===== src/rtl/mmio_fabric.sv =====
// Single-master MMIO interconnect: decodes the top address bits to one of
// N_SLAVES valid/ready ports, holds the registered request until the slave
// answers, and turns unmapped or timed-out accesses into bus errors with an
// error-address log, a saturating error counter and a one-cycle error pulse.
module mmio_fabric #(
    parameter int          ADDR_W   = 32,
    parameter int          DATA_W   = 32,
    parameter int          SEL_BITS = 3,
    parameter int          N_SLAVES = 8,
    parameter int          TIMEOUT  = 255,
    parameter logic [31:0] ERR_DATA = 32'hDEADBEEF
) (
    input  logic                       clk,
    input  logic                       rst_n,
    input  logic                       m_valid,
    input  logic [ADDR_W-1:0]          m_addr,
    input  logic [DATA_W-1:0]          m_wdata,
    input  logic [DATA_W/8-1:0]        m_wstrb,
    output logic                       m_ready,
    output logic [DATA_W-1:0]          m_rdata,
    output logic                       m_err,
    output logic [N_SLAVES-1:0]        s_valid,
    output logic [ADDR_W-1:0]          s_addr,
    output logic [DATA_W-1:0]          s_wdata,
    output logic [DATA_W/8-1:0]        s_wstrb,
    input  logic [N_SLAVES-1:0]        s_ready,
    input  logic [N_SLAVES*DATA_W-1:0] s_rdata,
    output logic [ADDR_W-1:0]          err_addr,
    output logic [7:0]                 err_count,
    output logic                       err_irq
);

    localparam int STRB_W = DATA_W / 8;
    // Wide enough to hold TIMEOUT; a disabled timeout still needs one bit.
    localparam int CNT_W  = (TIMEOUT > 0) ? $clog2(TIMEOUT + 1) : 1;

    typedef enum logic [1:0] {
        IDLE,
        WAIT,
        RESP
    } state_e;

    state_e              state_q, state_d;
    logic [ADDR_W-1:0]   addr_q, addr_d;
    logic [DATA_W-1:0]   wdata_q, wdata_d;
    logic [STRB_W-1:0]   wstrb_q, wstrb_d;
    logic [SEL_BITS-1:0] sel_q, sel_d;
    logic [CNT_W-1:0]    cnt_q, cnt_d;
    logic [DATA_W-1:0]   rdata_q, rdata_d;
    logic                err_q, err_d;
    logic [ADDR_W-1:0]   err_addr_q, err_addr_d;
    logic [7:0]          err_count_q, err_count_d;

    logic [SEL_BITS-1:0] m_sel;
    logic                mapped;
    logic                ready_hit;
    logic                timeout_hit;
    logic [DATA_W-1:0]   sel_rdata;

    // Slave-side decode: one-hot request, selected ready and selected read data.
    always_comb begin
        // NOTE: every signal assigned in a combinational block gets a default
        // first, so no path through the block can leave it unassigned (latch).
        s_valid   = '0;
        sel_rdata = '0;
        for (int k = 0; k < N_SLAVES; k++) begin
            s_valid[k] = (state_q == WAIT) && (32'(sel_q) == 32'(k));
            if (s_valid[k]) begin
                sel_rdata = s_rdata[k*DATA_W +: DATA_W];
            end
        end
        // Only the slave currently being requested can complete the access.
        ready_hit   = |(s_ready & s_valid);
        timeout_hit = (TIMEOUT != 0) && (cnt_q == CNT_W'(TIMEOUT - 1));
        m_sel       = m_addr[ADDR_W-1 -: SEL_BITS];
        mapped      = 32'(m_sel) < 32'(N_SLAVES);
    end

    // Next-state and datapath update for the IDLE -> WAIT -> RESP sequence.
    always_comb begin
        state_d     = state_q;
        addr_d      = addr_q;
        wdata_d     = wdata_q;
        wstrb_d     = wstrb_q;
        sel_d       = sel_q;
        cnt_d       = cnt_q;
        rdata_d     = rdata_q;
        err_d       = err_q;
        err_addr_d  = err_addr_q;
        err_count_d = err_count_q;
        unique case (state_q)
            IDLE: begin
                cnt_d = '0;
                if (m_valid) begin
                    addr_d  = m_addr;
                    wdata_d = m_wdata;
                    wstrb_d = m_wstrb;
                    sel_d   = m_sel;
                    if (mapped) begin
                        err_d   = 1'b0;
                        state_d = WAIT;
                    end else begin
                        err_d   = 1'b1;
                        rdata_d = DATA_W'(ERR_DATA);
                        state_d = RESP;
                    end
                end
            end
            WAIT: begin
                if (ready_hit) begin
                    rdata_d = sel_rdata;
                    err_d   = 1'b0;
                    state_d = RESP;
                end else if (timeout_hit) begin
                    rdata_d = DATA_W'(ERR_DATA);
                    err_d   = 1'b1;
                    state_d = RESP;
                end else if (cnt_q != '1) begin
                    cnt_d = cnt_q + 1'b1;
                end
            end
            RESP: begin
                // m_valid is deliberately ignored here so one request is
                // never accepted twice.
                if (err_q) begin
                    err_addr_d = addr_q;
                    if (err_count_q != 8'hFF) begin
                        err_count_d = err_count_q + 8'd1;
                    end
                end
                state_d = IDLE;
            end
            default: state_d = IDLE;
        endcase
    end

    // State and datapath registers; reset abandons any transaction in flight.
    always_ff @(posedge clk or negedge rst_n) begin
        if (!rst_n) begin
            state_q     <= IDLE;
            addr_q      <= '0;
            wdata_q     <= '0;
            wstrb_q     <= '0;
            sel_q       <= '0;
            cnt_q       <= '0;
            rdata_q     <= '0;
            err_q       <= 1'b0;
            err_addr_q  <= '0;
            err_count_q <= '0;
        end else begin
            // NOTE: sequential state uses non-blocking assignments so every
            // register samples its pre-edge value regardless of ordering.
            state_q     <= state_d;
            addr_q      <= addr_d;
            wdata_q     <= wdata_d;
            wstrb_q     <= wstrb_d;
            sel_q       <= sel_d;
            cnt_q       <= cnt_d;
            rdata_q     <= rdata_d;
            err_q       <= err_d;
            err_addr_q  <= err_addr_d;
            err_count_q <= err_count_d;
        end
    end

    assign m_ready   = (state_q == RESP);
    assign m_err     = m_ready & err_q;
    assign err_irq   = m_ready & err_q;
    assign m_rdata   = rdata_q;
    assign s_addr    = addr_q;
    assign s_wdata   = wdata_q;
    assign s_wstrb   = wstrb_q;
    assign err_addr  = err_addr_q;
    assign err_count = err_count_q;

endmodule

===== config.mk =====
export PLATFORM = ihp-sg13g2
export DESIGN_NAME = mmio_fabric
export DESIGN_NICKNAME = d
export VERILOG_FILES = /design/src/rtl/mmio_fabric.sv
export SDC_FILE = /design/constraint.sdc
export NUM_CORES = 1
export LEC_CHECK = 0
export BUFFER_PORTS_ARGS = -buffer_cell sg13g2_buf_2
export CAP_MARGIN = 20
export CORE_MARGIN = 20
export CORE_UTILIZATION = 41
export CTS_CLUSTER_SIZE = 8
export DETAILED_ROUTE_END_ITERATION = 16
export PLACE_DENSITY = 0.75
export SLEW_MARGIN = 40
export SYNTH_ARGS = -nofsm -noshare
export SYNTH_HDL_FRONTEND = slang
export SYNTH_SLANG_ARGS = --single-unit

===== constraint.sdc =====
create_clock -name clk -period 1.2 [get_ports clk]
set_input_delay 0.18 -clock clk [delete_from_list [all_inputs] [get_ports clk]]
set_output_delay 0.18 -clock clk [all_outputs]
set_load 0.1 [all_outputs]

==> results of run 1 <==
[state kept, by name, summed over array words and instances (netlist names)]
| name | count |
|---|---|
| m_rdata | 32 |
| state_q | 2 |
| err_addr | 32 |
| cnt_q | 8 |
| s_addr | 32 |
| s_wdata | 32 |
| err_count | 8 |
| s_wstrb | 4 |
| err_q | 1 |
[final timing paths]
check	end	slack (ns)	cells after the start
setup / recovery	s_valid[6]	-0.18	7
hold / removal	s_wdata[3]	0.02	2
setup reg to reg	cnt_q[2]	-0.17	9
hold reg to reg	cnt_q[3]	0.31	2
max in group asynchronous	m_rdata[9]	0.52	4
min in group asynchronous	s_addr[20]	0.18	2
[metal layers]
metal / vias to the layer above / track usage / wire, µm
Metal2: 4234 / 0.347 / 28200
Metal5: - / 0.000929 / 86
Metal4: 10 / 0.0124 / 3440
Metal3: 430 / 0.201 / 22300
Metal1: 4055 / - / -
[cells by family (layout without fill, tap and decap cells)]
family	after synthesis	after routing	synth area share
buffers and inverters	64	814	0.0470
flip-flops	151	151	0.546
multiplexers	139	139	0.189
AND/OR/NAND/NOR	140	140	0.0981
AO/OA/AOI/OAI	142	142	0.114
XOR/XNOR	6	6	0.00643
[cell usage in the layout, fill, tap and decap left out, types with 27 or more instances in the layout]
master	instances
sg13g2_a22oi_1	124
sg13g2_buf_1	74
sg13g2_buf_16	38
sg13g2_buf_2	509
sg13g2_buf_4	27
sg13g2_buf_8	84
sg13g2_dfrbpq_1	143
sg13g2_dlygate4sd3_1	65
sg13g2_mux2_1	137
sg13g2_nand4_1	35
[through the flow]
step / util / std cells
after floorplan: - / 642
after global placement: 0.612 / 1226
after detailed placement: 0.613 / 1227
after CTS: 0.707 / 1366
after global routing: 0.727 / 1392
final: 0.727 / 1392
[timing repair]
| item | CTS | global route |
|---|---|---|
| endpoints found under the setup margin | 49 | 91 |
| hold endpoints to repair | 58 | 7 |
| pin swaps | 25 | 46 |
| setup buffers | 23 | 20 |
| hold buffers | 58 | 7 |
| gates resized for setup | 48 | 52 |
[layout make-up]
class                           instances  area share
Multi-Input combinational cell        427       0.239
Sequential cell                       151       0.316
Clock inverter                          9     0.00209
Clock buffer                           49      0.0642
Timing Repair Buffer                  748       0.376
Inverter                                8     0.00209
[power breakdown]
| part | internal, mW | switching (mW) |
|---|---|---|
| Clock | 3.97 | 1.80 |
| Sequential | 9.21 | 0.780 |
| Combinational | 5.28 | 9.06 |
==> impl.org, run 1 <==
** Logic synthesis
- Unique cell type count in the Yosys netlist :: 30
- Post-Syn Area :: 0.0136 mm²
- Most used standard cell by instance count after synthesis :: sg13g2_dfrbpq_1
- The share of synthesized area in the top cell type comes to 0.546.
- A synthesized cell averages 21.1 µm².
- Register area share after synthesis :: 0.546
- The commonest cells after synthesis are sg13g2_dfrbpq_1, sg13g2_mux2_1, sg13g2_a22oi_1.
- Warnings from Yosys :: 1
- After synthesis the netlist holds a flip-flop and latch count of 151.
- The most used flip-flop cell after synthesis is sg13g2_dfrbpq_1.
- sg13g2_dfrbpq_1 takes more of the synthesized area than any other cell.
- After technology mapping, the gate count stands at 642.
- Synthesis produced a netlist with a net count of 977.
- Sorting the synthesized cells by area gives the leading types as sg13g2_dfrbpq_1, sg13g2_mux2_1, sg13g2_a22oi_1.

** Global route
- Total grt overflow :: 0
- First-pass GRT wire length :: 72.7 mm
- Global-route total usage across every layer :: 0.136
- Number of global-route vias before repair :: 8652
- Largest net degree at the start of global routing :: 17
- Initial antenna violation count :: 0

** Critical path
- Kind of launch point of the worst setup path :: flop
- Crit path max-delay family :: buffers and inverters
- For the worst setup path, the data arrival time is 1.20 ns.
- CP max FO :: 3
- The worst setup path is captured at an output pin.
- Critical path's largest stage delay :: 0.19 ns
- Cell breakdown of the critical path :: nand2b_1, buf_2, nor3_2, buf_8, buf_8, buf_8, buf_16
- Critical path data required time :: 1.02 ns
- Crit path buf inv count :: 5
- RR Startpoint :: state_q[1]
- Setup Crit Path Kind :: flop to output pin
- Worst setup path startpoint :: state_q[1]
- On the critical path, the stage with the largest delay is an instance of sg13g2_dfrbpq_2.
- Among the stages of the critical path, the cell type that occurs most often is sg13g2_buf_8.

** Place
- Post-Place Cell Area :: 0.0197 mm²
- Count of input and output buffers :: 485
- Prior to clock tree synthesis, the placed netlist has a worst setup slack of -0.0763 ns.
- Detail Placement HPWL :: 40.2 mm
- Gpl congestion :: 0.593

** Status
- Failing checks :: max-fanout violations, negative setup slack
- Status :: complete, but fails checks

** STA
- Setup violations remaining at the end of the flow were counted as 53.
- At the pin with the least slew margin, the transition time is 0.256 ns.
- Setup repair after global routing could not meet its margin everywhere.
- In the final timing run, aggregate negative setup slack is -7.25 ns.
- Tcrit/Tclk final :: 1.15
- Across the routed clock network, the largest skew measured is 0.0108 ns.
- Final critical-path required period :: 1.38 ns
- Number of max-fanout violations in the final report :: 1
- Across all hold checks on the routed design, the worst slack comes to 0.0231 ns.
- Final Max Slew Viols :: 0
- Maximum operating frequency :: 725 MHz
- The final hold violation count is 0.
- Once routing completed, OpenROAD measured the worst setup slack at -0.180 ns.
- Measured against its own limit, the worst slew margin works out to 0.898.

** Cells and area
- Layout cell share with drive strength beyond 1 :: 0.496
- Final-stage net count :: 1720
- Area Overhead vs Synth :: 72.8%
- Summing all flip-flop and latch instances after layout gives 0.00741 mm².
- The finished cells cover 0.0234 mm².
- Diodes inserted :: 0
- The filler cells instantiated in the layout total 1304.
- Combined area of the multi-input logic cells :: 0.00561 mm²

** Route
- Drt wl/cell :: 38.8 µm
- The final route contains 8729 vias.
- In this run, the number of DRC markers left after iteration 0 of detailed routing was 577.
- The detail route stage leaves a number of antenna-violating nets equal to 0.
- After detailed routing, the number of remaining DRC violations is 0.
- Final routed wirelength across all metal layers :: 54.0 mm
- After detailed routing, the number of vias per cell comes to 6.27.
- DR pass1 iterations :: 4

** Pwr
- For this design the static power due to leakage is 830 nW.
- Areal power density over the cells :: 1280 mW/mm²
- The completed layout was analyzed and its total power is 30.1 mW.
- IR analysis of the VDD net gives a maximum drop of 20.6 mV.

** Clock network
- The clock passes through at most 3 buffers.
- CTS tree :: built
- Number of buffers created by CTS :: 49
- The H-tree was split into 5 levels.
- Clock latency on the worst-skew pair, taken at its later pin, is 0.37 ns.
- CTS root buffer :: sg13g2_buf_8
- For this design, the sink count on the clock tree is 151.
- Clock-pin slew was measured on the worst setup and hold paths at 0.02 ns.

** Min path
- The path class of the tightest hold or removal check is input pin to flop.
- Worst hold path startpoint :: m_wdata[3]

** Floorplan
- In this run the vertical extent of the chip is 222 µm.
- The flow inserted 0 tap cells.
- For this configuration, the core starts out at a cell density of 0.421.
- Number of top-level pins :: 486
- Die Width :: 222 µm
- The die covers 0.0492 mm².
- The floorplan has 47 rows.
- In this run the standard cell core region covers 0.0322 mm².

** Flow run
- The tool flagged a number of max-cap violations equal to 0.
No activity file was read; power rests on OpenSTA's default activity.
==> inputs of run 2 (changes only) <==
- ABC_AREA: not set -> 1
==> impl.org, run 2 <==
** Logic synthesis
- Ranking of synthesized cells by area :: sg13g2_dfrbpq_1, sg13g2_mux2_1, sg13g2_a22oi_1 (unchanged)
- Unique cell type count in the Yosys netlist :: 30 (unchanged)
- The most common cell in the netlist was sg13g2_dfrbpq_1 (unchanged).
- Flip-flop cell with the highest count after synthesis :: sg13g2_dfrbpq_1 (unchanged)
- The net count of the mapped netlist was 1062 (was 977).
- FF+latch count, synth :: 151 (unchanged)
- The fraction of post-synthesis cell area in the top cell type by area is 0.550 (was 0.546).
- The count of mapped cells out of synthesis is 727 (was 642).
- Post-Syn Area :: 0.0135 mm² (was 0.0136 mm²)
- Most numerous cell types in the synthesized netlist :: sg13g2_dfrbpq_1, sg13g2_a22oi_1, sg13g2_mux2_1 (was sg13g2_dfrbpq_1, sg13g2_mux2_1, sg13g2_a22oi_1)
- The total of warnings raised by yosys is 1 (unchanged).
- Register area share after synthesis :: 0.550 (was 0.546)
- The mean post-synth cell area was 18.5 µm² (was 21.1 µm²).
- Post-synthesis cell type with the largest combined area :: sg13g2_dfrbpq_1 (unchanged)

** Min path
- The class of the worst hold path was input pin to flop (unchanged).

** Cells and area
- Final-stage net count :: 1808 (was 1720)
- The final cell utilization of the core was 0.735 (was 0.727).
- Commonest cells after routing, fill and taps aside: sg13g2_buf_2, sg13g2_dfrbpq_1, sg13g2_a22oi_1 (was sg13g2_buf_2, sg13g2_dfrbpq_1, sg13g2_mux2_1).
- Cell area after layout :: 0.0236 mm² (was 0.0234 mm²)
- Diodes inserted :: 0 (unchanged)
- The commonest non-fill, non-tap cell in the layout was sg13g2_buf_2 (unchanged).
- Area Overhead vs Synth :: 75.5% (was 72.8%)
- Layout cell share with drive strength beyond 1 :: 0.505 (was 0.496)

** Route
- The via count was 9168 (was 8729).
- The post-detailed-route via-to-cell ratio is 6.19 (was 6.27).
- Drt wl/cell :: 39.0 µm (was 38.8 µm)
- The sum of routed wire length over all layers was 57.7 mm (was 54.0 mm).
- The starting DRC count in detailed routing is 710 (was 577).
- DR pass1 iterations :: 4 (unchanged)
- Post-route ant nets :: 0 (unchanged)
- Number of remaining DRC errors :: 0 (unchanged)

** Pwr
- The areal power density over the cells was 1290 mW/mm² (was 1280 mW/mm²).
- Total leakage power :: 819 nW (was 830 nW)
- Worst IR drop on VDD :: 17.4 mV (was 20.6 mV)

** STA
- The slew at the pin closest to its max-slew limit came to 0.257 ns (was 0.256 ns).
- The total negative slack was -9.67 ns (was -7.25 ns).
- The minimum setup slack in the final design is -0.269 ns (was -0.180 ns).
- The shortest period the worst path allows was 1.47 ns (was 1.38 ns).
- Post-route clock skew :: 0.0201 ns (was 0.0108 ns)
- The final hold violation count came to 0 (unchanged).
- Worst-case hold slack :: 0.0133 ns (was 0.0231 ns)
- Tcrit/Tclk final :: 1.22 (was 1.15)
- The number of pins exceeding their max-slew limit in the final report was 0 (unchanged).
- The worst-case headroom to the max-slew limit is 0.897 (was 0.898).
- RSZ-0062 raised after global routing: yes (unchanged).
- Number of max-fanout violations in the final report :: 1 (unchanged)
- The total of endpoints with negative setup slack in the final report is 52 (was 53).
- The maximum achievable frequency came to 681 MHz (was 725 MHz).

** Global route
- Total grt overflow :: 0 (unchanged)
- Number of global-route vias before repair :: 9123 (was 8652)
- The aggregate global-route resource usage was 0.145 (was 0.136).
- First-pass GRT wire length :: 76.7 mm (was 72.7 mm)
- The largest net degree at the start of global routing is 17 (unchanged).
- The initial antenna violation count came to 0 (unchanged).

** Floorplan
- Effective utilization at floorplan :: 0.419 (was 0.421)
- The placement row count was 47 (unchanged).
- Standard cell core area :: 0.0321 mm² (was 0.0322 mm²)
- Number of top-level pins :: 486 (unchanged)
- DIE AREA :: 0.0489 mm² (was 0.0492 mm²)
- Y dimension of the die :: 221 µm (was 222 µm)
- The die span in x was 221 µm (was 222 µm).
- Tapcell count :: 0 (unchanged)

** Clock network
- The root buffer cell was sg13g2_buf_8 (unchanged).
- Maximum number of buffers from clock root to sink :: 3 (unchanged)
- # clock sinks :: 151 (unchanged)
- Clock slew seen by the registers of the worst setup and hold paths :: 0.03 ns (was 0.02 ns)
- The number of H-tree levels is 5 (unchanged).
- Worst-skew pair later-pin latency :: 0.38 ns (was 0.37 ns)
- The TritonCTS clock tree was built (unchanged).
- The number of CTS-inserted buffers was 49 (unchanged).

** Place
- The number of input and output port buffers inserted was 485 (unchanged).
- Setup slack after placement :: -0.213 ns (was -0.0763 ns)
- The post-place instance area was 0.0197 mm² (about the same).
- The routability congestion estimate came to 0.737 (was 0.593).
- Detail Placement HPWL :: 43.3 mm (was 40.2 mm)

** Critical path
- The kind of end point of the critical path was an output pin (unchanged).
- The highest fanout seen on the critical path is 3 (unchanged).
- Endpoint arrival time on the critical path :: 1.29 ns (was 1.20 ns)
- Setup Crit Path Kind :: flop to output pin (unchanged)
- Register-to-register path setup slack :: -0.25 ns (was -0.17 ns)
- The nature of the critical path startpoint is a flop (unchanged).
- The required time reported for the critical path endpoint came to 1.02 ns (about the same).

** Flow run
- Max-cap violations :: 0 (unchanged)

** Status
- Status: complete, but fails checks (unchanged).
- Failing checks :: max-fanout violations, negative setup slack (unchanged)
## run 2: changes by cell type after synthesis, moves of 8 or more
cell and change:
sg13g2_nand2_1 +63, sg13g2_a21oi_1 +9, sg13g2_nand2_2 +8, sg13g2_a22oi_1 -14, sg13g2_o21ai_1 +20, sg13g2_or2_1 -26, sg13g2_nor2b_1 +11, sg13g2_inv_1 +30
sg13g2_mux2_1 -53, sg13g2_nor2_1 +35
## run 2: through the flow
stage,instances,power [mW]
floorplan,727,19.0
global placement,1312,22.5
detailed placement,1312,22.7
CTS,1449,29.5
global route,1481,31.4
finish,1481,30.5
## run 2: worst paths after layout
kind / from / end / cells after the start
max in group asynchronous: rst_n / err_addr[26] / 3
setup reg to reg: s_addr[29] / m_rdata[15] / 14
hold reg to reg: err_addr[21] / err_addr[21] / 2
setup / recovery: s_addr[29] / s_valid[0] / 10
min in group asynchronous: rst_n / s_wdata[3] / 2
hold / removal: m_wdata[19] / s_wdata[19] / 2
## run 2: routing by layer
layer   global-route usage  share of wire  up-vias  wire length, µm
Metal1                   -              -     4229                -
Metal2               0.344           0.48     4418            27600
Metal3               0.240           0.46      501            26300
Metal4             0.00816          0.062       20             3600
Metal5                   0         0.0032        -              185
## run 2: layout make-up
cell class | instances | area [µm²]
Sequential cell | 151 | 7410
Clock inverter | 9 | 49.0
Timing Repair Buffer | 747 | 8850
Inverter | 41 | 281
Fill cell | 1281 | 8530
Clock buffer | 50 | 1510
Multi-Input combinational cell | 483 | 5520
## run 2: where the power goes
part	switching, mW	internal, mW
clock network	1.83	3.98
logic	9.49	5.20
registers	0.789	9.20
total	12.1	18.4
## run 2: critical path, cell delays in order, from the launching register on
cell and delay, ns:
sg13g2_dfrbpq_2 0.20, sg13g2_buf_8 0.09, sg13g2_nor2_2 0.07, sg13g2_inv_2 0.06, sg13g2_buf_8 0.08, sg13g2_nor2_2 0.06, sg13g2_buf_8 0.09, sg13g2_buf_16 0.07
sg13g2_buf_16 0.06, sg13g2_buf_16 0.06, sg13g2_buf_16 0.08
## run 2: cell families after synthesis
| kind of cell | count (synthesis) | synth area share |
|---|---|---|
| compound gates | 159 | 0.125 |
| xor+xnor | 5 | 0.00539 |
| buf+inv | 93 | 0.0576 |
| flops | 151 | 0.550 |
| mux | 84 | 0.113 |
| simple gates | 235 | 0.149 |
## run 2: repair_timing
| item | in CTS | in global routing |
|---|---|---|
| resized for setup | 71 | 47 |
| hold buffers | 32 | 18 |
| setup buffers | 50 | 27 |
| setup endpoints to repair | 51 | 69 |
| pin swaps | 27 | 30 |
| hold endpoints to repair | 32 | 18 |
==> inputs of run 3 (changes only) <==
- clock period: 1.2 -> 1.3 ns (I/O delays scaled with it)
==> impl.org, run 3 (synthesis gave the netlist of run 2 again) <==
** Status
- Status :: complete, but fails checks (unchanged)
- Failing checks :: max-fanout violations, negative setup slack (unchanged)

** Pwr
- Relative contribution of combinational cells to total power :: 0.478 (was 0.482)
- The internal portion of total power is 16.8 mW (was 18.4 mW).
- The worst voltage drop across the vdd grid came to 22.2 mV (was 17.4 mV).
- The fraction of power spent switching nets is 0.397 (about the same).
- Areal power density over the cells :: 1210 mW/mm² (was 1290 mW/mm²)
- The reported net switching power was 11.1 mW (was 12.1 mW).
- The clock network fraction of design power came to 0.192 (was 0.191).
- The leakage power total is 842 nW (was 819 nW).
- Sequential group share of total power :: 0.330 (was 0.328)

** Clock network
- CTS root buffer :: sg13g2_buf_8 (unchanged)
- The sink count of the clock tree came to 151 (unchanged).
- CTS tree :: built (unchanged)
- Number of H-tree levels :: 5 (unchanged)
- The number of CTS-inserted buffers came to 49 (unchanged).
- Maximum number of buffers from clock root to sink :: 3 (unchanged)
- Worst-skew pair later-pin latency :: 0.38 ns (about the same)
- The clock-pin slew reported for the worst setup and hold paths after clock tree synthesis is 0.03 ns (about the same).

** Floorplan
- Standard cell core area :: 0.0321 mm² (unchanged)
- Effective utilization at floorplan :: 0.419 (unchanged)
- The die footprint came to 0.0489 mm² (unchanged).
- The die span in x came to 221 µm (unchanged).
- Standard-cell row count :: 47 (unchanged)
- The y dimension of the die came to 221 µm (unchanged).
- Tapcell count :: 0 (unchanged)
- The total I/O pin count came to 486 (unchanged).

** Critical path
- Setup Crit Path Kind :: flop to output pin (unchanged)
- The kind of end point of the critical path is an output pin (unchanged).
- Worst reg2reg path endpoint :: m_rdata[19] (was m_rdata[15])
- The nature of the critical path startpoint is a flop (unchanged).
- The path depth of the worst reg2reg path is 13 (was 14).
- Endpoint arrival time on the critical path :: 1.29 ns (about the same)
- The highest fanout seen on the critical path is 4 (was 3).
- The required time reported for the critical path endpoint is 1.11 ns (was 1.02 ns).
- Worst setup path startpoint :: state_q[1] (was s_addr[29])
- The startpoint of the worst register-to-register path is state_q[1] (was s_addr[29]).
- The setup slack of the worst register-to-register path was -0.14 ns (was -0.25 ns).
- Capture point of the critical path :: s_valid[2] (was s_valid[0])

** Global route
- The number of global-route vias before repair was 8685 (was 9123).
- The global-route congestion overflow total came to 0 (unchanged).
- The initial antenna violation count is 0 (unchanged).
- First-pass GRT wire length :: 72.3 mm (was 76.7 mm)
- The largest net degree at the start of global routing came to 17 (unchanged).
- Global-route total usage across every layer :: 0.137 (was 0.145)

** Route
- DR pass1 iterations :: 5 (was 4)
- DR vias :: 8807 (was 9168)
- The post-detailed-route via-to-cell ratio is 6.09 (was 6.19).
- Post-route ant nets :: 0 (unchanged)
- The detail-routed net length per standard cell is 38.1 µm (was 39.0 µm).
- The sum of routed wire length over all layers was 55.1 mm (was 57.7 mm).
- DRC violation total after the first TritonRoute iteration :: 457 (was 710)
- Number of remaining DRC errors :: 0 (unchanged)

** STA
- Based on the critical path, the design can be clocked at up to 672 MHz.
- Final Max Slew Viols :: 0 (unchanged)
- The final hold violation count came to 0 (unchanged).
- Number of max-fanout violations in the final report :: 1 (unchanged)
- Post-route setup slack :: -0.188 ns (was -0.269 ns)
- RSZ-0062 raised after global routing :: yes (unchanged)
- Worst max-slew margin expressed relative to the limit :: 0.897 (about the same)
- Post-route clock skew :: 0.0184 ns (was 0.0201 ns)
- The slew at the pin closest to its max-slew limit was 0.259 ns (was 0.257 ns).
- The routed design could run at a clock period as short as 1.49 ns.
- Dividing the final minimum period by the clock period gives 1.14.
- The total of endpoints with negative setup slack in the final report was 48 (was 52).

** Cells and area
- Cell area after layout :: 0.0231 mm² (was 0.0236 mm²)
- # fillers :: 1322 (was 1281)
- The layout net count is 1772 (was 1808).
- The area taken by multi-input logic gates is 0.00551 mm² (was 0.00552 mm²).
- The footprint of the flip-flops and latches came to 0.00741 mm² (unchanged).
- Leading cell type in the layout, fill and taps excluded :: sg13g2_buf_2 (unchanged)
- Area Overhead vs Synth :: 71.5% (was 75.5%)
- Diodes inserted :: 0 (unchanged)
- The final standard cell count with taps included and fillers excluded came to 1446 (was 1481).
- Commonest cells after routing, fill and taps aside :: sg13g2_buf_2, sg13g2_dfrbpq_1, sg13g2_a22oi_1 (unchanged)
- Layout cell share with drive strength beyond 1 :: 0.500 (was 0.505)

** Place
- Gpl congestion :: 0.737 (about the same)
- Number of placed cells counting well taps :: 1297 (was 1312)
- The post-place instance area was 0.0194 mm² (was 0.0197 mm²).
- Setup slack after placement :: -0.0896 ns (was -0.213 ns)
- Count of input and output buffers :: 485 (unchanged)
- Detail Placement HPWL :: 42.4 mm (was 43.3 mm)

** Flow run
- The number of maximum-capacitance violations is 0 (unchanged).

** Min path
- Type of the most critical hold path :: input pin to flop (unchanged)
==> run 3: metrics by stage <==
stage / total power, mW / hold WS [ns] / utilization / setup TNS (ns)
after floorplan: 17.5 / 0.275 / - / -2.11
after global placement: 20.7 / 0.274 / 0.602 / -0.134
after detailed placement: 20.8 / 0.280 / 0.602 / -1.13
after CTS: 26.9 / 0.00196 / 0.681 / -1.86
after global routing: 28.7 / 0.000194 / 0.718 / -7.67
final: 27.9 / 0.0200 / 0.718 / -4.37
==> run 3: critical path, cell delays in order (launching register included) <==
cell and delay, ns:
sg13g2_dfrbpq_2 0.21, sg13g2_buf_8 0.09, sg13g2_nor2_2 0.07, sg13g2_nand2_2 0.08
sg13g2_buf_1 0.09, sg13g2_nor2_2 0.11, sg13g2_buf_8 0.12, sg13g2_buf_16 0.08
sg13g2_buf_16 0.08
==> run 3: worst min-delay path by stage <==
stage | startpoint | to | slack [ns] | cells after the start
CTS | m_wdata[11] | s_wdata[11] | 0.002 | 2
global placement | err_count[2] | err_count[2] | 0.27 | 1
detailed placement | err_count[2] | err_count[2] | 0.28 | 1
floorplan | err_q | err_q | 0.28 | 2
finish | m_addr[30] | s_addr[30] | 0.02 | 3
global route | m_wdata[16] | s_wdata[16] | 0.0002 | 2
==> run 3: routing by layer <==
| layer | wire length, µm | GRT usage | vias up |
|---|---|---|---|
| Metal2 | 26200 | 0.314 | 4240 |
| Metal4 | 2740 | 0.00571 | 12 |
| Metal5 | 137 | 0 | - |
| Metal1 | - | - | 4168 |
| Metal3 | 26000 | 0.237 | 387 |
==> run 3: layout make-up <==
cell class	instances	share of cell area
timing repair buffer	711	0.361
sequential	151	0.321
multi-input combinational	483	0.239
clock buffer	51	0.0658
clock inverter	9	0.00212
inverter	41	0.0113
==> run 3: timing repair <==
action,in CTS,in global routing
setup buffers,33,24
endpoints found under the hold margin,6,31
gates cloned,0,0
pin swaps,18,39
hold buffers,6,31
resized for setup,71,59
endpoints found under the setup margin,44,56
==> run 3: power by group through the flow <==
stage | Clock, mW | Sequential [mW] | Combinational (mW)
after floorplan | 0 | 14.1 | 3.42
after global placement | 0 | 9.12 | 11.6
after detailed placement | 0 | 9.18 | 11.7
after CTS | 5.33 | 9.16 | 12.4
after global routing | 5.59 | 9.32 | 13.8
final | 5.35 | 9.21 | 13.3
